The PDK used here is IHP SG13G2 with a modified .lib file: the timing, capacitance and power values were changed, while the .lef, .gds and wire RC files are unchanged. All results below are for the modified .lib, and differ from what the original PDK gives.

===== src/rtl/nco_sweep_ctrl.sv =====
// Frequency-sweep sequencer driving an NCO's frequency word, phase offset and enable.
// Optional triangle (up-and-back) sweep when NCO_SWEEP_TRI_EN is defined (adds cfg_tri).
module nco_sweep_ctrl #(
  parameter int FW = 10,
  parameter int PW = 8,
  parameter int DW = 16
) (
  input  logic          clk,
  input  logic          rst_n,
  input  logic          cfg_valid,
  output logic          cfg_ready,
  input  logic [FW-1:0] cfg_start,
  input  logic [FW-1:0] cfg_stop,
  input  logic [FW-1:0] cfg_step,
  input  logic [DW-1:0] cfg_dwell,
  input  logic [PW-1:0] cfg_phase,
  input  logic          cfg_loop,
`ifdef NCO_SWEEP_TRI_EN
  input  logic          cfg_tri,
`endif
  input  logic          go,
  input  logic          abort,
  output logic [FW-1:0] freq_word,
  output logic [PW-1:0] phase_off,
  output logic          nco_en,
  output logic          busy,
  output logic          done
);

  typedef enum logic [1:0] {S_IDLE, S_RUN, S_DONE} state_t;

  state_t        state, state_nx;
  logic [FW-1:0] freq_nx;
  logic [PW-1:0] phase_nx;
  logic [DW-1:0] cnt, cnt_nx;
  logic [FW-1:0] sh_start, sh_start_nx, sh_stop, sh_stop_nx, sh_step, sh_step_nx;
  logic [DW-1:0] sh_dwell, sh_dwell_nx;
  logic [PW-1:0] sh_phase, sh_phase_nx;
  logic          sh_loop, sh_loop_nx;
  logic          sh_tri, sh_tri_nx;
  logic          leg_back, leg_back_nx;
  logic          accept, fwd_up, tri_eff;
  logic [FW-1:0] target;

  // Move one step from cur toward tgt, clamping at tgt; never wraps.
  function automatic logic [FW-1:0] step_toward(input logic [FW-1:0] cur, input logic [FW-1:0] tgt,
                                                input logic [FW-1:0] stp, input logic up);
    logic [FW:0] sum;
    logic [FW:0] diff;
    sum  = {1'b0, cur} + {1'b0, stp};
    diff = {1'b0, cur} - {1'b0, stp};
    if (stp == '0)
      return tgt;
    else if (up)
      return (sum >= {1'b0, tgt}) ? tgt : sum[FW-1:0];
    else
      return (diff[FW] || diff[FW-1:0] <= tgt) ? tgt : diff[FW-1:0];
  endfunction

  assign accept    = cfg_valid && (state == S_IDLE);
  assign fwd_up    = (sh_start <= sh_stop);
  // A degenerate triangle (start == stop) behaves as a plain single dwell.
  assign tri_eff   = sh_tri && (sh_start != sh_stop);
  assign target    = leg_back ? sh_start : sh_stop;
  assign cfg_ready = (state == S_IDLE);
  assign nco_en    = (state == S_RUN);
  assign busy      = (state == S_RUN);
  assign done      = (state == S_DONE);

  always_comb begin
    state_nx    = state;
    freq_nx     = freq_word;
    phase_nx    = phase_off;
    cnt_nx      = cnt;
    leg_back_nx = leg_back;
    sh_start_nx = sh_start;
    sh_stop_nx  = sh_stop;
    sh_step_nx  = sh_step;
    sh_dwell_nx = sh_dwell;
    sh_phase_nx = sh_phase;
    sh_loop_nx  = sh_loop;
    sh_tri_nx   = sh_tri;
    if (accept) begin
      sh_start_nx = cfg_start;
      sh_stop_nx  = cfg_stop;
      sh_step_nx  = cfg_step;
      sh_dwell_nx = cfg_dwell;
      sh_phase_nx = cfg_phase;
      sh_loop_nx  = cfg_loop;
`ifdef NCO_SWEEP_TRI_EN
      sh_tri_nx   = cfg_tri;
`endif
    end
    case (state)
      S_IDLE: begin
        if (go && !abort) begin
          state_nx    = S_RUN;
          freq_nx     = accept ? cfg_start : sh_start;
          phase_nx    = accept ? cfg_phase : sh_phase;
          cnt_nx      = accept ? cfg_dwell : sh_dwell;
          leg_back_nx = 1'b0;
        end
      end
      S_RUN: begin
        if (abort) begin
          state_nx = S_IDLE;
        end else if (cnt != '0) begin
          cnt_nx = cnt - 1'b1;
        end else if (freq_word == target) begin
          cnt_nx = sh_dwell;
          if (tri_eff && !leg_back) begin
            leg_back_nx = 1'b1;
            freq_nx     = step_toward(freq_word, sh_start, sh_step, !fwd_up);
          end else if (sh_loop && tri_eff) begin
            leg_back_nx = 1'b0;
            freq_nx     = step_toward(freq_word, sh_stop, sh_step, fwd_up);
          end else if (sh_loop) begin
            freq_nx = sh_start;
          end else begin
            state_nx = S_DONE;
          end
        end else begin
          cnt_nx  = sh_dwell;
          freq_nx = step_toward(freq_word, target, sh_step, leg_back ? !fwd_up : fwd_up);
        end
      end
      default: state_nx = S_IDLE;
    endcase
  end

  always_ff @(posedge clk or negedge rst_n) begin
    if (!rst_n) begin
      state     <= S_IDLE;
      freq_word <= '0;
      phase_off <= '0;
      cnt       <= '0;
      leg_back  <= 1'b0;
      sh_start  <= '0;
      sh_stop   <= '0;
      sh_step   <= '0;
      sh_dwell  <= '0;
      sh_phase  <= '0;
      sh_loop   <= 1'b0;
    end else begin
      state     <= state_nx;
      freq_word <= freq_nx;
      phase_off <= phase_nx;
      cnt       <= cnt_nx;
      leg_back  <= leg_back_nx;
      sh_start  <= sh_start_nx;
      sh_stop   <= sh_stop_nx;
      sh_step   <= sh_step_nx;
      sh_dwell  <= sh_dwell_nx;
      sh_phase  <= sh_phase_nx;
      sh_loop   <= sh_loop_nx;
    end
  end

`ifdef NCO_SWEEP_TRI_EN
  always_ff @(posedge clk or negedge rst_n) begin
    if (!rst_n) sh_tri <= 1'b0;
    else        sh_tri <= sh_tri_nx;
  end
`else
  assign sh_tri = 1'b0;
`endif

endmodule


===== config.mk =====
export PLATFORM = ihp-sg13g2
export DESIGN_NAME = nco_sweep_ctrl
export DESIGN_NICKNAME = d
export VERILOG_FILES = /design/src/rtl/nco_sweep_ctrl.sv
export SDC_FILE = /design/constraint.sdc
export NUM_CORES = 1
export LEC_CHECK = 0
export BUFFER_PORTS_ARGS = -buffer_cell sg13g2_buf_4
export CAP_MARGIN = 20
export CORE_MARGIN = 20
export CORE_UTILIZATION = 35
export CTS_BUF_LIST = sg13g2_buf_4 sg13g2_buf_8
export DETAILED_ROUTE_END_ITERATION = 8
export LIB_FILES = /design/modified/sg13g2_stdcell_typ_1p20V_25C.lib
export SLEW_MARGIN = 25
export SYNTH_ARGS = -nofsm -noshare
export SYNTH_HDL_FRONTEND = slang
export SYNTH_SLANG_ARGS = --single-unit
export TNS_END_PERCENT = 30

===== constraint.sdc =====
create_clock -name clk -period 4.45 [get_ports clk]
set_input_delay 0.445 -clock clk [delete_from_list [all_inputs] [get_ports clk]]
set_output_delay 0.445 -clock clk [all_outputs]
set_load 0.05 [all_outputs]

===== ihp-sg13g2_excerpts/config.mk =====
# Some lines of ihp-sg13g2/config.mk
# A value set with ?= is a default, which the design's own settings replace.
export DONT_USE_CELLS += \
sg13g2_lgcp_1 \
sg13g2_sighold \
sg13g2_slgcp_1 \
sg13g2_dfrbp_2
export MIN_ROUTING_LAYER    ?= Metal2
export MAX_ROUTING_LAYER    ?= Metal5

===== ihp-sg13g2_excerpts/tech.lef =====
# Some lines of ihp-sg13g2/lef/sg13g2_tech.lef
LAYER Metal1
  TYPE ROUTING ;
  DIRECTION HORIZONTAL ;
  PITCH 0.42 ;
  WIDTH 0.16 ;
END Metal1
LAYER Metal2
  TYPE ROUTING ;
  DIRECTION VERTICAL ;
  PITCH 0.48 ;
  WIDTH 0.20 ;
END Metal2
LAYER Metal3
  TYPE ROUTING ;
  DIRECTION HORIZONTAL ;
  PITCH 0.42 ;
  WIDTH 0.20 ;
END Metal3
LAYER Metal4
  TYPE ROUTING ;
  DIRECTION VERTICAL ;
  PITCH 0.48 ;
  WIDTH 0.20 ;
END Metal4
LAYER Metal5
  TYPE ROUTING ;
  DIRECTION HORIZONTAL ;
  PITCH 0.42 ;
  WIDTH 0.20 ;
END Metal5
# Some lines of ihp-sg13g2/lef/sg13g2_stdcell.lef
SITE CoreSite
  CLASS CORE ;
  SIZE 0.48 BY 3.78 ;
END CoreSite

===== ihp-sg13g2_excerpts/setRC.tcl =====
# Some lines of ihp-sg13g2/setRC.tcl
# Resistance in kohm and capacitance in pF, per um of wire. Final timing uses extracted values instead.
set_layer_rc -layer Metal2 -resistance 2.53519E-03 -capacitance 1.69121E-04
set_layer_rc -layer Metal3 -resistance 1.54329E-03 -capacitance 1.82832E-04
set_layer_rc -layer Metal4 -resistance 6.31424E-04 -capacitance 1.66454E-04
set_layer_rc -layer Metal5 -resistance 6.84051E-04 -capacitance 8.57431E-05
set_wire_rc -signal -resistance 2.07259E-03 -capacitance 1.73072E-04
set_wire_rc -clock -resistance 2.48603E-03 -capacitance 1.44812E-04

===== ihp-sg13g2_excerpts/modified/cells.lib =====
/* modified .lib (not the original values) */
/* An excerpt, not the whole library; the values are the modified ones that the flow read. Cells:
   for some kinds of gate, the type with the most instances after synthesis of run 1. It also covers
   part of the worst setup path after synthesis of run 1. Some of that path's arcs have their delay
   table, with only the index points near the path's slews and loads. Where several tables fit an
   arc's edges, the slowest sets its delay; tables that set no delay on this path are left out.
   Further tables are examples, with their first few index points only. Other cells, attributes and
   tables are omitted. */
/* /design/modified/sg13g2_stdcell_typ_1p20V_25C.lib (modified) */
library (sg13g2_stdcell_typ_1p20V_25C) {
  delay_model : table_lookup;
  capacitive_load_unit (1,pf);
  leakage_power_unit : "1pW";
  time_unit : "1ns";
  voltage_unit : "1V";
  nom_voltage : 1.2;
  power_lut_template (POWER_7x7ds1) {
    variable_1 : input_transition_time;
    variable_2 : total_output_net_capacitance;
  }
  lu_table_template (TIMING_DELAY_7x7ds1) {
    variable_1 : input_net_transition;
    variable_2 : total_output_net_capacitance;
  }
  power_lut_template (passive_POWER_7x1ds1) {
    variable_1 : input_transition_time;
  }
  cell (sg13g2_a21oi_1) {
    area : 9.072;
    cell_leakage_power : 113.332;
    pin (Y) {
      direction : "output";
      function : "!((A1*A2)+B1)";
    }
    pin (A1) {
      direction : "input";
      capacitance : 0.00298378;
    }
    pin (A2) {
      direction : "input";
      capacitance : 0.003019;
    }
    pin (B1) {
      direction : "input";
      capacitance : 0.00284951;
    }
  }
  cell (sg13g2_a21oi_2) {
    area : 14.5152;
    pin (Y) {
      direction : "output";
      function : "!((A1*A2)+B1)";
      timing () {
        related_pin : "A2";
        timing_sense : negative_unate;
        timing_type : combinational;
        cell_rise (TIMING_DELAY_7x7ds1) {
          index_1 ("0.0186, 0.0966, 0.174");
          index_2 ("0.001, 0.0468");
          values ( \
            "0.0632343, 0.230297", \
            "0.0974003, 0.271381", \
            "0.117224, 0.305897" \
          );
        }
      }
    }
    pin (A1) {
      direction : "input";
      capacitance : 0.00575491;
    }
    pin (A2) {
      direction : "input";
      capacitance : 0.00601948;
    }
    pin (B1) {
      direction : "input";
      capacitance : 0.00558371;
    }
  }
  cell (sg13g2_and2_1) {
    area : 9.072;
    cell_leakage_power : 83.9421;
    pin (X) {
      direction : "output";
      function : "(A*B)";
      timing () {
        related_pin : "A";
        timing_sense : positive_unate;
        timing_type : combinational;
        cell_rise (TIMING_DELAY_7x7ds1) {
          index_1 ("0.0186, 0.0966, 0.174");
          index_2 ("0.001, 0.0234, 0.039");
          values ( \
            "0.0941424, 0.191816, 0.253875", \
            "0.139852, 0.238908, 0.300858", \
            "0.169848, 0.270077, 0.332348" \
          );
        }
      }
    }
    pin (A) {
      direction : "input";
      capacitance : 0.00269511;
    }
    pin (B) {
      direction : "input";
      capacitance : 0.00268829;
    }
  }
  cell (sg13g2_buf_1) {
    area : 7.2576;
    cell_leakage_power : 105.904;
    pin (X) {
      direction : "output";
      function : "A";
    }
    pin (A) {
      direction : "input";
      capacitance : 0.00237656;
    }
  }
  cell (sg13g2_buf_4) {
    area : 14.5152;
    pin (X) {
      direction : "output";
      function : "A";
      timing () {
        related_pin : "A";
        timing_sense : positive_unate;
        timing_type : combinational;
        cell_fall (TIMING_DELAY_7x7ds1) {
          index_1 ("0.0186, 0.0966");
          index_2 ("0.001, 0.0936");
          values ( \
            "0.0786802, 0.159574", \
            "0.125805, 0.207969" \
          );
        }
      }
    }
    pin (A) {
      direction : "input";
      capacitance : 0.00388726;
    }
  }
  cell (sg13g2_dfrbpq_1) {
    area : 48.9888;
    cell_leakage_power : 250.153;
    pin (Q) {
      direction : "output";
      function : "IQ";
      timing () {
        related_pin : "CLK";
        timing_sense : non_unate;
        timing_type : rising_edge;
        cell_rise (TIMING_DELAY_7x7ds1) {
          index_1 ("0.0186, 0.0966, 0.174");
          index_2 ("0.0648, 0.108");
          values ( \
            "0.353579, 0.479098", \
            "0.393378, 0.51898", \
            "0.420181, 0.545744" \
          );
        }
      }
    }
    pin (CLK) {
      direction : "input";
      capacitance : 0.00299125;
      internal_power () {
        rise_power (passive_POWER_7x1ds1) {
          index_1 ("0.0186, 0.0966");
          values ( \
            "0.0121515, 0.0117266" \
          );
        }
      }
    }
    pin (D) {
      direction : "input";
      capacitance : 0.00153319;
    }
    pin (RESET_B) {
      direction : "input";
      capacitance : 0.00549359;
    }
    ff (IQ,IQN) {
      clear : "RESET_B'";
      clocked_on : "CLK";
      next_state : "D";
    }
  }
  cell (sg13g2_inv_1) {
    area : 5.4432;
    cell_leakage_power : 35.9118;
    pin (Y) {
      direction : "output";
      function : "!(A)";
      timing () {
        related_pin : "A";
        timing_sense : negative_unate;
        timing_type : combinational;
        cell_rise (TIMING_DELAY_7x7ds1) {
          index_1 ("0.0186, 0.0966");
          index_2 ("0.001, 0.0234");
          values ( \
            "0.0308471, 0.127345", \
            "0.0597501, 0.191068" \
          );
        }
      }
    }
    pin (A) {
      direction : "input";
      capacitance : 0.00240866;
    }
  }
  cell (sg13g2_mux2_1) {
    area : 18.144;
    cell_leakage_power : 211.852;
    pin (X) {
      direction : "output";
      function : "(!S*A0)+(S*A1)";
      timing () {
        related_pin : "S";
        timing_sense : negative_unate;
        timing_type : combinational;
        when : "(A0 * !A1)";
        cell_fall (TIMING_DELAY_7x7ds1) {
          index_1 ("0.0186, 0.0966");
          index_2 ("0.001, 0.0234, 0.039");
          values ( \
            "0.115044, 0.169888, 0.199873", \
            "0.142753, 0.197538, 0.227624" \
          );
        }
      }
      internal_power () {
        related_pin : "S";
        rise_power (POWER_7x7ds1) {
          index_1 ("0.0186, 0.0966");
          index_2 ("0.001, 0.0234");
          values ( \
            "0.00934907, 0.00974109", \
            "0.00925499, 0.00962713" \
          );
        }
      }
    }
    pin (A0) {
      direction : "input";
      capacitance : 0.00280836;
    }
    pin (A1) {
      direction : "input";
      capacitance : 0.00291346;
    }
    pin (S) {
      direction : "input";
      capacitance : 0.00510081;
    }
  }
  cell (sg13g2_nand2_1) {
    area : 7.2576;
    cell_leakage_power : 69.0588;
    pin (Y) {
      direction : "output";
      function : "!(A*B)";
      timing () {
        related_pin : "A";
        timing_sense : negative_unate;
        timing_type : combinational;
        cell_rise (TIMING_DELAY_7x7ds1) {
          index_1 ("0.0186, 0.0966, 0.174");
          index_2 ("0.001, 0.0234, 0.039");
          values ( \
            "0.0195375, 0.0746999, 0.111883", \
            "0.0375868, 0.111381, 0.14989", \
            "0.0465942, 0.140445, 0.183553" \
          );
        }
      }
    }
    pin (A) {
      direction : "input";
      capacitance : 0.00271277;
    }
    pin (B) {
      direction : "input";
      capacitance : 0.00279943;
    }
  }
  cell (sg13g2_nor2_1) {
    area : 7.2576;
    cell_leakage_power : 46.4372;
    pin (Y) {
      direction : "output";
      function : "!(A+B)";
      timing () {
        related_pin : "A";
        timing_sense : negative_unate;
        timing_type : combinational;
        cell_rise (TIMING_DELAY_7x7ds1) {
          index_1 ("0.0186, 0.0966, 0.174");
          index_2 ("0.001, 0.0234, 0.039");
          values ( \
            "0.0440453, 0.181563, 0.275831", \
            "0.0688911, 0.214242, 0.308827", \
            "0.0823914, 0.242756, 0.338547" \
          );
        }
      }
    }
    pin (A) {
      direction : "input";
      capacitance : 0.00294946;
    }
    pin (B) {
      direction : "input";
      capacitance : 0.00283149;
    }
  }
  cell (sg13g2_o21ai_1) {
    area : 9.072;
    cell_leakage_power : 72.1848;
    pin (Y) {
      direction : "output";
      function : "!((A1+A2)*B1)";
      timing () {
        related_pin : "A1";
        timing_sense : negative_unate;
        timing_type : combinational;
        cell_fall (TIMING_DELAY_7x7ds1) {
          index_1 ("0.0186, 0.0966, 0.174, 0.3294");
          index_2 ("0.001, 0.0234");
          values ( \
            "0.0495867, 0.151281", \
            "0.0783371, 0.188914", \
            "0.096178, 0.220739", \
            "0.119273, 0.272367" \
          );
        }
      }
      internal_power () {
        related_pin : "B1";
        rise_power (POWER_7x7ds1) {
          index_1 ("0.0186, 0.0966, 0.174");
          index_2 ("0.001, 0.0234, 0.039");
          values ( \
            "0.00212315, 0.002767, 0.00275744", \
            "0.00193088, 0.00247109, 0.00251995", \
            "0.00211677, 0.00228974, 0.00246069" \
          );
        }
      }
    }
    pin (A1) {
      direction : "input";
      capacitance : 0.00266352;
    }
    pin (A2) {
      direction : "input";
      capacitance : 0.00263907;
    }
    pin (B1) {
      direction : "input";
      capacitance : 0.00253561;
    }
  }
  cell (sg13g2_or2_1) {
    area : 9.072;
    cell_leakage_power : 94.2139;
    pin (X) {
      direction : "output";
      function : "(A+B)";
    }
    pin (A) {
      direction : "input";
      capacitance : 0.00214781;
    }
    pin (B) {
      direction : "input";
      capacitance : 0.00199849;
    }
  }
  cell (sg13g2_or3_1) {
    area : 12.7008;
    pin (X) {
      direction : "output";
      function : "(A+B+C)";
      timing () {
        related_pin : "B";
        timing_sense : positive_unate;
        timing_type : combinational;
        cell_fall (TIMING_DELAY_7x7ds1) {
          index_1 ("0.0186, 0.0966");
          index_2 ("0.001, 0.0234, 0.039");
          values ( \
            "0.180631, 0.286363, 0.339716", \
            "0.220344, 0.326453, 0.380381" \
          );
        }
      }
    }
    pin (A) {
      direction : "input";
      capacitance : 0.00225698;
    }
    pin (B) {
      direction : "input";
      capacitance : 0.00219904;
    }
    pin (C) {
      direction : "input";
      capacitance : 0.00209068;
    }
  }
  cell (sg13g2_xnor2_1) {
    area : 14.5152;
    cell_leakage_power : 169.447;
    pin (Y) {
      direction : "output";
      function : "!(A^B)";
      timing () {
        related_pin : "B";
        timing_sense : positive_unate;
        timing_type : combinational;
        when : "A";
        cell_fall (TIMING_DELAY_7x7ds1) {
          index_1 ("0.0186, 0.0966");
          index_2 ("0.001, 0.0234, 0.039");
          values ( \
            "0.0776951, 0.176245, 0.244957", \
            "0.112275, 0.213431, 0.28238" \
          );
        }
      }
    }
    pin (A) {
      direction : "input";
      capacitance : 0.00635262;
    }
    pin (B) {
      direction : "input";
      capacitance : 0.00574979;
    }
  }
}

# results with the modified .lib
### Word level (Yosys, flattened, before mapping)

Cells that the tools add are included.

* $add $sub $neg: 3
* order comparisons: 3
* eq/ne operators: 10
* muxes and demuxes: 23
* reductions and logical operators: 12

Operator list (count)
* 10-bit 2-to-1 mux: 10
* 16-bit 2-to-1 mux: 4
* 16-bit one-hot mux with 2 select lines: 1
* 10-bit less-or-equal comparator: 2
* 10-bit one-hot mux with 2 select lines: 1
* 16-bit nonzero test: 1
* 16-bit by 1-bit subtractor with 16-bit output (second input constant): 1
* 10-bit by 10-bit adder with 11-bit output: 1
* 11-bit by 10-bit greater-or-equal comparator with 1-bit output: 1
* 10-bit by 10-bit subtractor with 11-bit output: 1
* 10-bit equality test: 1
* 10-bit zero test: 1
* 2-bit 2-to-1 mux: 5
* 3-bit inequality test (second input constant): 3
* 8-bit 2-to-1 mux: 1
* 5-bit AND reduction: 1
* 2-bit inequality test (second input constant): 2
* 2-bit one-hot mux with 2 select lines: 1
* 4-bit AND reduction: 1
* 3-bit by 2-bit inequality test with 1-bit output (second input constant): 1
* 3-bit AND reduction: 1
* 2-bit by 1-bit equality test with 1-bit output (second input constant): 1
* 2-bit equality test (second input constant): 1
* 1-bit logical AND: 2
* other kinds (6): 6

* flip-flop bits (word level): 91
* input bits: 60
* output and inout bits: 22
* word-level logic and storage cells: 61

### Depth between registers and ports, before layout

Gate-level depths: netlist of run 1.

* word-level depth: 10
* mapped depth: 17
* mapped depth without buffers: 12

### Worst setup path after synthesis of run 1

Ideal clock, no wire load.

* kind: reg-to-reg
* start: register freq_word[1]
* end: register freq_word[8]
* library setup time: 0.133 ns
* arrival: 2.775 ns
* data required time: 4.317 ns
* setup slack: 1.542 ns
* cell stages (with the launch flop): 16
* buffers on the path: 3
* clock period less this slack: 2.908 ns
* path through: dfrbpq_1 > buf_16 > a22oi_1 > or3_1 > buf_4 > a21o_1 > a21o_1 > xnor2_1 > a21oi_2 > a221oi_1 > or4_1 > a221oi_1 > buf_8 > mux2_1 > a221oi_1 > o21ai_1

* word-level cells in the longest chain between the ends: 10
* elaborated cells on any way between the ends: 16
* those cells by class: 2 x add/sub; 2 x order compare; 2 x eq/ne; 8 x mux; 2 x reduce/logical

Ends and longest elaborated chain
* start, declared: RTL line 23 `output logic [FW-1:0] freq_word,`
* start signal, assigned: RTL line 146 `freq_word <= freq_nx;`
* 10-bit by 10-bit subtractor with 11-bit output: RTL line 51 `diff = {1'b0, cur} - {1'b0, stp};`
* 10-bit less-or-equal comparator: RTL line 57 `return (diff[FW] || diff[FW-1:0] <= tgt) ? tgt : diff[FW-1:0];`
* 1-bit logical OR: RTL line 57
* 10-bit 2-to-1 mux: RTL line 57
* 10-bit 2-to-1 mux: RTL line 54 `else if (up)`
* 10-bit 2-to-1 mux: RTL line 52 `if (stp == '0)`
* 10-bit 2-to-1 mux: RTL line 109 `end else if (freq_word == target) begin`
* 10-bit 2-to-1 mux: RTL line 107 `end else if (cnt != '0) begin`
* 10-bit 2-to-1 mux: RTL line 105 `if (abort) begin`
* 10-bit one-hot mux with 2 select lines: RTL line 94 `case (state)`

Parallel ways exist; a longest one is shown, timed or not. The select of a mux whose other input is x is not followed.
A chain may end at the register's enable or synchronous reset.

### Worst setup path in the final report of run 1

* start: register freq_word[1]
* end: register freq_word[6]

Same word-level chain as after synthesis.

### The excerpt's cells in the synthesized netlist of run 1

Cells by type
* dfrbpq_1: count 91, area of all instances 4458.0 um^2
* nor2_1: count 78, area of all instances 566.1 um^2
* mux2_1: count 72, area of all instances 1306.4 um^2
* nand2_1: count 72, area of all instances 522.5 um^2
* o21ai_1: count 71, area of all instances 644.1 um^2
* buf_1: count 55, area of all instances 399.2 um^2
* a21oi_1: count 49, area of all instances 444.5 um^2
* inv_1: count 29, area of all instances 157.9 um^2
* xnor2_1: count 24, area of all instances 348.4 um^2
* or2_1: count 13, area of all instances 117.9 um^2
* and2_1: count 12, area of all instances 108.9 um^2
* or3_1: count 6, area of all instances 76.2 um^2
* buf_4: count 5, area of all instances 72.6 um^2
* a21oi_2: count 4, area of all instances 58.1 um^2
* types not in the excerpt (22): count 266, area of all instances 3003.7 um^2
* all cells: count 847, area of all instances 12284.3 um^2

### Worst setup path after synthesis of run 1, arc by arc

Ideal clock, no wire load.

* kind: reg-to-reg
* clock arrival at the launching flip-flop: 0.0000 ns

Arcs
* dfrbpq_1: timing arc CLK -> Q, edges rise -> rise, input transition 0.0000 ns, fanout 2, load capacitance 0.0682 pF, cell delay 0.3540 ns, output arrival 0.3540 ns
* buf_16: timing arc A -> X, edges rise -> rise, input transition 0.2968 ns, fanout 10, load capacitance 0.0362 pF, cell delay 0.1936 ns, output arrival 0.5476 ns
* a22oi_1: timing arc A2 -> Y, edges rise -> fall, input transition 0.0453 ns, fanout 3, load capacitance 0.0069 pF, cell delay 0.1048 ns, output arrival 0.6524 ns
* or3_1: timing arc B -> X, edges fall -> fall, input transition 0.0852 ns, fanout 1, load capacitance 0.0037 pF, cell delay 0.2274 ns, output arrival 0.8798 ns
* buf_4: timing arc A -> X, edges fall -> fall, input transition 0.0517 ns, fanout 6, load capacitance 0.0164 pF, cell delay 0.1122 ns, output arrival 0.9920 ns
* a21o_1: timing arc A1 -> X, edges fall -> fall, input transition 0.0361 ns, fanout 2, load capacitance 0.0080 pF, cell delay 0.1471 ns, output arrival 1.1391 ns
* a21o_1: timing arc B1 -> X, edges fall -> fall, input transition 0.0526 ns, fanout 2, load capacitance 0.0085 pF, cell delay 0.1562 ns, output arrival 1.2953 ns
* xnor2_1: timing arc B -> Y, edges fall -> fall, input transition 0.0542 ns, fanout 3, load capacitance 0.0110 pF, cell delay 0.1379 ns, output arrival 1.4332 ns
* a21oi_2: timing arc A2 -> Y, edges fall -> rise, input transition 0.1104 ns, fanout 1, load capacitance 0.0029 pF, cell delay 0.1082 ns, output arrival 1.5414 ns
* a221oi_1: timing arc B1 -> Y, edges rise -> fall, input transition 0.0576 ns, fanout 1, load capacitance 0.0022 pF, cell delay 0.0831 ns, output arrival 1.6245 ns
* or4_1: timing arc A -> X, edges fall -> fall, input transition 0.0814 ns, fanout 1, load capacitance 0.0029 pF, cell delay 0.3030 ns, output arrival 1.9275 ns
* a221oi_1: timing arc B2 -> Y, edges fall -> rise, input transition 0.0590 ns, fanout 2, load capacitance 0.0120 pF, cell delay 0.2737 ns, output arrival 2.2012 ns
* buf_8: timing arc A -> X, edges rise -> rise, input transition 0.2702 ns, fanout 10, load capacitance 0.0355 pF, cell delay 0.1952 ns, output arrival 2.3964 ns
* mux2_1: timing arc S -> X, edges rise -> fall, input transition 0.0530 ns, fanout 1, load capacitance 0.0029 pF, cell delay 0.1320 ns, output arrival 2.5284 ns
* a221oi_1: timing arc B2 -> Y, edges fall -> rise, input transition 0.0297 ns, fanout 1, load capacitance 0.0027 pF, cell delay 0.1574 ns, output arrival 2.6858 ns
* o21ai_1: timing arc A1 -> Y, edges rise -> fall, input transition 0.1313 ns, fanout 1, load capacitance 0.0015 pF, cell delay 0.0892 ns, output arrival 2.7749 ns

* arrival: 2.7749 ns
* data required time: 4.3168 ns
* setup slack: 1.5418 ns

# results with the modified .lib
==> results.ini, run 1 <==
[status]
outcome=finished with violations
violations=fanout limit

[sta]
rsz0062_at_grt=false
fin_crit_ns=3.71
worst_slack_ns=0.744
slew_viol_final=0
final.setup_skew_ns=0.0117
drv_fanout=1
tns_ns=0
worst_pin_slew_ns=0.795
max_slew_margin_pct=68.3
fmax_mhz=270
setup_viol=0
finalCritPeriodShare_pct=83.3
finalHoldViolCount=0

[placement]
placed_cell_area_um2=13300
hpwl_mm=21.4
globalplace.congestion=0.512
port_buffers=81
place_ws_ns=0.786

[die]
die_h_um=227
die_w_um=227
floorplan.rows=48
start_util_pct=36.3
boundaryPins=82
taps=0
dieArea_um2=51700
coreArea_um2=33900

[routing]
wl_per_cell_um=28.0
wl_metal4_um=638
finalWirelength_mm=26.5
highest_layer=Metal4
ant_nets=0
first_iter_violations=294
dr.pass1.iters=4
drt-metal2-wl_mm=13.4
drc=0
vias=6187
route.metal3.wl_mm=12.5
viasPerCell=6.53

[synth]
synth.distinct_cells=36
synth_top_area_cell=dfrbpq_1
ys.flop_type=dfrbpq_1
syn_nets=907
netlist.area_leader.share_pct=36.3
synth_seq_cells=91
yosysSeqAreaShare_pct=36.3
syn_area_um2=12300
yosysWarnings=1
synth_cells=847
yosys-top-cells-area=dfrbpq_1 36%, mux2_1 11%, o21ai_1 5.2%
syn_avg_cell_area_um2=14.5

[cts]
path_clk_slew_ns=0.05
cts_setup_buffers=0
clockBufferDepth=2
cts.htree.levels=4
ctsResizeCount=0
insertion_delay_ns=0.32
root_buffer=buf_8
clkSinkCount=91
postCtsHoldBufs=0
tritoncts=done
cts_buffers=17

[final_layout]
final_util_pct=40.4
drive_above_1_share_pct=11.7
syn2layout_area_growth_pct=11.5
regArea_um2=4460
fill_cells=2133
final_cell_mix=91 x dfrbpq_1, 81 x buf_4, 78 x nor2_1, 75 x buf_1
fin_area_um2=13700
diodes=0
final_common_cell=dfrbpq_1
layout.nets=1005
multi_input_area_um2=6930

[global_route]
grt_pass1_wl_mm=41.1
grt_start_max_net_pins=17
antenna_found_initial=0
track_usage_pct=6.83
grt_pass1_vias=6341
grt-ovfl-total=0

[critical_path]
worstPathRequired_ns=4.65
endpoint_kind=flip-flop
start_kind=flip-flop
crit_buf_inv=1
path_cells=buf_1, nand2b_1, a221oi_1, o21ai_1, a221oi_1, xnor2_1, nor2_1, nor4_2, o21ai_1, a221oi_1, nor2_2, a221oi_1, a21o_1
slowest_stage=a221oi_1
cpLargestDelayFamily=compound AO/OA/AOI/OAI gates
cp.arrival_ns=3.90
path_common_cell=a221oi_1
crit_type=flip-flop to flip-flop
crit_path_max_fanout=8
critPathMaxStageDelay_ns=0.68

[worst_hold_path]
worstHoldPathType=flip-flop to flip-flop

[power_and_ir_drop]
total_power_w=0.00399
p_leak_nw=968
vdd_drop_max_mv=2.98
p_per_area_nw_per_um2=291

[job]
maxCapViolCount=0

-- sequential cells by signal, indices dropped and copies added (netlist names) --
register   flops
sh_dwell      16
freq_word     10
sh_loop        1
state          2
sh_start      10
sh_stop       10
sh_step       10
phase_off      8
cnt           16
sh_phase       8
-- final timing paths --
| kind | cells past startpoint | slack (ns) | end | start |
|---|---|---|---|---|
| worst max-delay path | 13 | 0.74 | freq_word[6] | freq_word[1] |
| worst min-delay path | 2 | 0.29 | cnt[10] | cnt[10] |
| worst max register to register | 13 | 0.74 | freq_word[6] | freq_word[1] |
| worst min register to register | 2 | 0.29 | cnt[10] | cnt[10] |
| max in group asynchronous | 4 | 2.97 | sh_step[1] | rst_n |
| min in group asynchronous | 1 | 0.39 | cnt[6] | rst_n |
-- power breakdown --
part	internal, W	switching (W)	total [W]
clock	0.000408	0.000228	0.000637
combinational	0.000775	0.000955	0.00173
sequential	0.00149	0.000127	0.00162
-- worst reg2reg max path: cells and delay by family (launching register included) --
family	cells	stage delay, ns
and+or+nand+nor	4	0.53
AOI/OAI and AO/OA	7	2.30
DFF	1	0.22
xor gates and xnor gates	1	0.32
buffers and inverters	1	0.21
-- kinds of logic (layout without fill, tap and decap cells) --
| kind of cell | after synthesis | in the layout | share of synthesized area [%] |
|---|---|---|---|
| flops | 91 | 91 | 36.3 |
| mux | 72 | 72 | 10.6 |
| compound gates | 192 | 192 | 16.3 |
| xor+xnor | 37 | 37 | 4.37 |
| simple gates | 349 | 349 | 25.1 |
| buf+inv | 106 | 207 | 7.27 |
-- cells in the mapped netlist, types with 6 or more instances --
cell type	instances
xnor2_1	24
dfrbpq_1	91
and3_1	9
nor2_1	78
or2_1	13
a22oi_1	26
inv_1	29
nand2b_1	32
buf_2	11
or3_1	6
nand3_1	30
mux2_1	72
a21oi_1	49
and2_1	12
o21ai_1	71
nand4_1	12
a221oi_1	24
nor3_1	32
nor2b_1	24
buf_1	55
nor4_1	12
nand2_1	72
a21o_1	18
xor2_1	13
-- stage by stage --
step           cells  hold WS, ns
2_1_floorplan    847        0.265
3_3_place_gp     926        0.287
3_5_place_dp     926        0.281
4_1_cts          948        0.291
5_1_grt          948        0.287
6_report         948        0.292
-- area by class of cell --
type | count | area share [%]
inverters | 29 | 1.15
repair buffers | 156 | 12.6
flip-flops and latches | 91 | 32.5
multi-input cells | 650 | 50.6
clock buffers | 17 | 2.93
clock inverters | 5 | 0.199
-- per-layer routing --
metal | global-route usage [%] | up-vias
Metal5 | 0 | -
Metal4 | 0 | 0
Metal3 | 11.6 | 117
Metal2 | 16.2 | 2839
Metal1 | - | 3231
Note: power is estimated with default switching activity, not from simulation.
==> inputs of run 2 (changes only) <==
==> constraint.sdc (replaced) <==
create_clock -name clk -period 3 [get_ports clk]
set_input_delay 0.3 -clock clk [delete_from_list [all_inputs] [get_ports clk]]
set_output_delay 0.3 -clock clk [all_outputs]
set_load 0.05 [all_outputs]
# results with the modified .lib
==> run 2 against run 1 <==
The flow still finishes with violations (fanout limit). Critical path depth increased by 2. Clock skew decreased by 0.0062 ns. Register-to-register slack got worse by 0.59 ns. Routed wire length rose by 1.3%. Setup slack worse by 0.59 ns. Design area increased by 1.8%. Critical path type unchanged. Highest routed layer is now Metal5.
==> results.ini, run 2 (synthesis results as in run 1) <==
[sta]
finalCritPeriodShare_pct=94.9  ; +12 points
finalHoldViolCount=0  ; unchanged
max_slew_margin_pct=82.8  ; +15 points
worst_pin_slew_ns=0.431  ; -0.364 ns
slew_viol_final=0  ; unchanged
setup_viol=0  ; unchanged
fmax_mhz=351  ; +30%
worst_slack_ns=0.154  ; -0.590 ns
drv_fanout=1  ; unchanged
fin_crit_ns=2.85  ; -0.860 ns
final.setup_skew_ns=0.00548  ; -0.00622 ns

[die]
dieArea_um2=51700  ; unchanged
taps=0  ; unchanged
floorplan.rows=48  ; unchanged
boundaryPins=82  ; unchanged
die_h_um=227  ; unchanged
coreArea_um2=33900  ; unchanged
die_w_um=227  ; unchanged
start_util_pct=36.3  ; unchanged

[critical_path]
cpLargestDelayFamily=compound AO/OA/AOI/OAI gates
crit_path_max_fanout=8  ; unchanged
crit_type=flip-flop to flip-flop
cp.arrival_ns=3.01  ; -0.89 ns
start_kind=flip-flop
r2r_cells=15  ; +2
worstPathRequired_ns=3.17  ; -1.48 ns
path_cells=buf_2, xnor2_1, or3_1, and2_1, a221oi_1, a21o_1, a21oi_1, nor4_1, or4_1, a221oi_1, buf_2, buf_1, o21ai_1, nand3_1, a21oi_1
endpoint_kind=flip-flop
crit_buf_inv=3  ; +2
slowest_stage=or3_1
critPathMaxStageDelay_ns=0.29  ; -0.39 ns
cp.depth=15  ; +2

[placement]
hpwl_mm=21.7  ; +1.1%
globalplace.congestion=0.514  ; +0.33%
place_ws_ns=0.0590  ; -0.727 ns
placed_cell_area_um2=13400  ; +0.96%
dp_cells=943  ; +1.8%
port_buffers=81  ; unchanged

[global_route]
antenna_found_initial=0  ; unchanged
track_usage_pct=6.89  ; +0.062 points
grt_pass1_vias=6423  ; +1.3%
grt_start_max_net_pins=17  ; unchanged
grt-ovfl-total=0  ; unchanged
grt_pass1_wl_mm=41.3  ; +0.49%

[cts]
clockBufferDepth=2  ; unchanged
path_clk_slew_ns=0.05  ; about the same
insertion_delay_ns=0.31  ; about the same
cts.htree.levels=4  ; unchanged
tritoncts=done
cts_buffers=17  ; unchanged
postCtsHoldBufs=0  ; unchanged
clkSinkCount=91  ; unchanged
root_buffer=buf_8

[routing]
viasPerCell=6.42  ; -1.7%
finalWirelength_mm=26.9  ; +1.3%
drc=0  ; unchanged
ant_nets=0  ; unchanged
drt-metal2-wl_mm=13.9  ; +3.5%
first_iter_violations=269  ; -8.5%
highest_layer=Metal5
vias=6262  ; +1.2%
dr.pass1.iters=5  ; +1
route.metal3.wl_mm=12.5  ; -0.26%
wl_per_cell_um=27.5  ; -1.6%
wl_metal4_um=541  ; -15%

[final_layout]
final_common_cell=buf_1
drive_above_1_share_pct=12.7  ; +1.0 points
fin_area_um2=13900  ; +1.8%
final_util_pct=41.1  ; +0.71 points
layout.nets=1033  ; +2.8%
top_regs=cnt x16, sh_dwell x16
finalNonFillerCells=976  ; +3.0%
diodes=0  ; unchanged
final_cell_mix=94 x buf_1, 89 x dfrbpq_1, 82 x buf_4, 78 x nor2_1, 72 x nand2_1
fill_cells=2142  ; +0.42%
syn2layout_area_growth_pct=13.5

[power_and_ir_drop]
p_leak_nw=955  ; -1.3%
p_per_area_nw_per_um2=437  ; +50%
vdd_drop_max_mv=7.12  ; +140%
total_power_w=0.00609  ; +53%

[status]
outcome=finished with violations
violations=fanout limit

[worst_hold_path]
holdPathStages=2  ; unchanged
worstHoldPathType=input pin to flip-flop

[job]
maxCapViolCount=0  ; unchanged

==> run 2: timing repair <==
action | in CTS | in global routing
hold endpoints to repair | 0 | 0
setup buffers | 0 | 11
endpoints found under the setup margin | 0 | 9
gates resized for setup | 0 | 12
==> run 2: where the power goes <==
part / switching [W] / internal [W] / total (W)
Clock: 0.000335 / 0.000605 / 0.000940
Combinational: 0.00145 / 0.00128 / 0.00273
Sequential: 0.000210 / 0.00222 / 0.00243
==> run 2: per-layer routing <==
metal / vias up / track usage, %
Metal1: 3287 / -
Metal2: 2852 / 16.2
Metal3: 121 / 11.8
Metal4: 2 / 0.0769
Metal5: - / 0
==> run 2: worst paths after layout <==
| path | startpoint | endpoint | slack (ns) |
|---|---|---|---|
| min reg2reg | cnt[11] | cnt[11] | 0.30 |
| min | cfg_stop[7] | sh_stop[7] | 0.18 |
| min in group asynchronous | rst_n | cnt[5] | 0.25 |
| max | sh_step[2] | freq_word[3] | 0.15 |
| max in group asynchronous | rst_n | sh_stop[2] | 1.84 |
| max reg2reg | sh_step[2] | freq_word[3] | 0.15 |
==> run 2: layout make-up <==
cell class	count	area, µm²	area share [%]
inverters	29	158	1.13
multi-input cells	650	6950	49.8
flip-flops and latches	91	4460	32.0
clock buffers	17	401	2.88
repair buffers	184	1950	14.0
clock inverters	5	27.2	0.195
==> run 2: through the flow <==
step                       TNS, ns  hold slack (ns)
after floorplan                  0            0.265
after CTS                        0            0.161
after global routing      -0.00483            0.149
final                            0            0.182
after global placement           0            0.278
after detailed placement         0            0.287
==> inputs of run 3 (changes only) <==
--- a/config.mk
+++ b/config.mk
@@ -5,6 +5,7 @@
 export SDC_FILE = /design/constraint.sdc
 export NUM_CORES = 1
 export LEC_CHECK = 0
+export ABC_AREA = 1
 export BUFFER_PORTS_ARGS = -buffer_cell sg13g2_buf_4
 export CAP_MARGIN = 20
 export CORE_MARGIN = 20
==> constraint.sdc (replaced) <==
create_clock -name clk -period 3.5 [get_ports clk]
set_input_delay 0.35 -clock clk [delete_from_list [all_inputs] [get_ports clk]]
set_output_delay 0.35 -clock clk [all_outputs]
set_load 0.05 [all_outputs]
# results with the modified .lib
==> run 3 against run 2 <==
The flow still finishes with violations (fanout limit). Combinational power down 44%. Register-to-register slack better by 0.70 ns. Via count shrank 13%. Sequential power decreased by 16%. Die area decreased by 9.6%. Sequential cell count stayed put. Critical path type unchanged. Highest routed layer is now Metal4.
==> results.ini, run 3 <==
[die]
die_w_um=216  ; -4.9%
start_util_pct=36.4  ; +0.094 points
coreArea_um2=29900  ; -12%
dieArea_um2=46700  ; -9.6%
floorplan.rows=45  ; -6.3%
taps=0  ; unchanged
die_h_um=216  ; -4.9%
boundaryPins=82  ; unchanged

[cts]
clkSinkCount=91  ; unchanged
cts.htree.levels=4  ; unchanged
postCtsHoldBufs=0  ; unchanged
tritoncts=done
path_clk_slew_ns=0.04  ; about the same
cts_setup_buffers=0  ; unchanged
insertion_delay_ns=0.30  ; about the same
cts_buffers=17  ; unchanged
clockBufferDepth=2  ; unchanged
ctsResizeCount=0  ; unchanged
root_buffer=buf_8

[critical_path]
reg2reg_slack_ns=0.85  ; +0.70 ns
slowest_stage=buf_1
cp.arrival_ns=2.83  ; -0.18 ns
critPathMaxStageDelay_ns=0.21  ; -0.08 ns
start_kind=flip-flop
critPathLaunch=cnt[2]
r2r_start=cnt[2]
endpoint_kind=flip-flop
worstPathRequired_ns=3.68  ; +0.51 ns
path_common_cell=nor2_2
crit_path_max_fanout=8  ; unchanged
crit_type=flip-flop to flip-flop
crit_end=freq_word[9]
r2r_cells=29  ; +14
worstReg2RegEnd=freq_word[9]

[routing]
first_iter_violations=171  ; -36%
finalWirelength_mm=22.8  ; -15%
viasPerCell=5.68  ; -12%
drc=0  ; unchanged
dr.pass1.iters=4  ; -1
vias=5428  ; -13%
ant_nets=0  ; unchanged
wl_per_cell_um=23.9  ; -13%

[synth]
syn_avg_cell_area_um2=13.0  ; -10%
ys.flop_type=dfrbpq_1
syn_area_um2=10900  ; -12%
netlist.area_leader.share_pct=41.0  ; +4.7 points
synth_most_common_cell=nand2_1
netlist_top_cells_count=261 x nand2_1, 104 x nand3_1, 91 x dfrbpq_1, 80 x inv_1, 79 x o21ai_1
synth_seq_cells=91  ; unchanged
synth_cells=835  ; -1.4%
synth.distinct_cells=32  ; -11%
yosysWarnings=1  ; unchanged
yosys-top-cells-area=dfrbpq_1 41%, nand2_1 17%, nand3_1 8.7%
yosysSeqAreaShare_pct=41.0  ; +4.7 points
syn_nets=895  ; -1.3%
synth_top_area_cell=dfrbpq_1

[global_route]
grt_pass1_wl_mm=36.0  ; -13%
grt_pass1_vias=5642  ; -12%
grt_start_max_net_pins=17  ; unchanged
antenna_found_initial=0  ; unchanged
grt-ovfl-total=0  ; unchanged
track_usage_pct=6.52  ; -0.37 points

[job]
maxCapViolCount=0  ; unchanged

[power_and_ir_drop]
p_per_area_nw_per_um2=347  ; -21%
p_leak_nw=831  ; -13%
vdd_drop_max_mv=12.2  ; +72%

[placement]
port_buffers=81  ; unchanged
hpwl_mm=18.4  ; -15%
globalplace.congestion=0.507  ; -1.4%
place_ws_ns=0.879  ; +0.820 ns

[final_layout]
syn2layout_area_growth_pct=15.4
layout.nets=1013  ; -1.9%
top_regs=cnt x16, sh_dwell x16
drive_above_1_share_pct=13.7  ; +1.0 points
final_common_cell=nand2_1
final_cell_mix=261 x nand2_1, 104 x nand3_1, 91 x dfrbpq_1, 85 x inv_1, 81 x buf_4
diodes=0  ; unchanged

[sta]
finalCritPeriodShare_pct=75.7  ; -19 points
slew_viol_final=0  ; unchanged
max_slew_margin_pct=84.4  ; +1.6 points
finalHoldViolCount=0  ; unchanged
rsz0062_at_grt=false
fmax_mhz=377  ; +7.4%
tns_ns=0  ; unchanged
drv_fanout=1  ; unchanged
worst_slack_ns=0.850  ; +0.696 ns
fin_crit_ns=2.65  ; -0.196 ns
setup_viol=0  ; unchanged
final.setup_skew_ns=0.00607  ; +0.000591 ns
worst_pin_slew_ns=0.391  ; -0.0396 ns

[worst_hold_path]
worstHoldPathType=input pin to flip-flop

[status]
violations=fanout limit
outcome=finished with violations

[run 3: cell count changes after synthesis, sizes merged, moves of 32 or more]
cell / change
buf: -43
nand3: +74
nand2: +193
mux2: -43
inv: +62
nor3: -32
nor2: -36
a21oi: -44
[run 3: worst min-delay path by stage]
| stage | start | to | slack (ns) | cells past startpoint |
|---|---|---|---|---|
| detailed placement | sh_dwell[1] | sh_dwell[1] | 0.30 | 2 |
| floorplan | sh_dwell[0] | sh_dwell[0] | 0.28 | 2 |
| finish | cfg_stop[2] | sh_stop[2] | 0.22 | 3 |
| global route | cfg_step[3] | sh_step[3] | 0.20 | 3 |
| CTS | cfg_step[5] | sh_step[5] | 0.20 | 3 |
| global placement | sh_dwell[1] | sh_dwell[1] | 0.30 | 2 |
[run 3: worst max-delay path, delay by kind of cell, from the launching register on]
kind / cells / cell delay (ns)
AOI/OAI and AO/OA: 2 / 0.23
buffers and inverters: 10 / 0.78
and+or+nand+nor: 17 / 1.31
DFF: 1 / 0.20
[run 3: cells by family after synthesis]
logic type      Yosys count  share of synthesized area [%]
simple gates            476                           35.5
compound gates           94                           8.27
mux                      29                           4.84
buf+inv                 125                           7.70
flops                    91                           41.0
xor+xnor                 20                           2.67
[run 3: area by class of cell]
cell class	count	area, µm²
inverters	91	530
multi-input cells	619	5570
flip-flops and latches	91	4460
fillers	1889	17300
clock inverters	5	27.2
clock buffers	17	401
repair buffers	133	1560
[run 3: power by group]
| group | switching, W | internal, W |
|---|---|---|
| sequential | 0.000157 | 0.00187 |
| clock | 0.000285 | 0.000518 |
| combinational | 0.000906 | 0.000619 |
[run 3: through the flow]
stage / utilization [%] / cells / total power, W / hold slack, ns / instance area [µm²]
finish: 42.0 / 956 / 0.00436 / 0.219 / 12500
global route: 42.0 / 956 / 0.00462 / 0.199 / 12500
CTS: 42.0 / 956 / 0.00438 / 0.202 / 12500
detailed placement: 40.5 / 934 / 0.00357 / 0.296 / 12100
global placement: 40.5 / 934 / 0.00355 / 0.296 / 12100
floorplan: - / 835 / 0.00308 / 0.278 / 10900
[run 3: per-layer routing]
layer	GRT usage (%)	wire (µm)
Metal3	10.8	10300
Metal4	0	276
Metal2	15.8	12300
Metal5	0	0
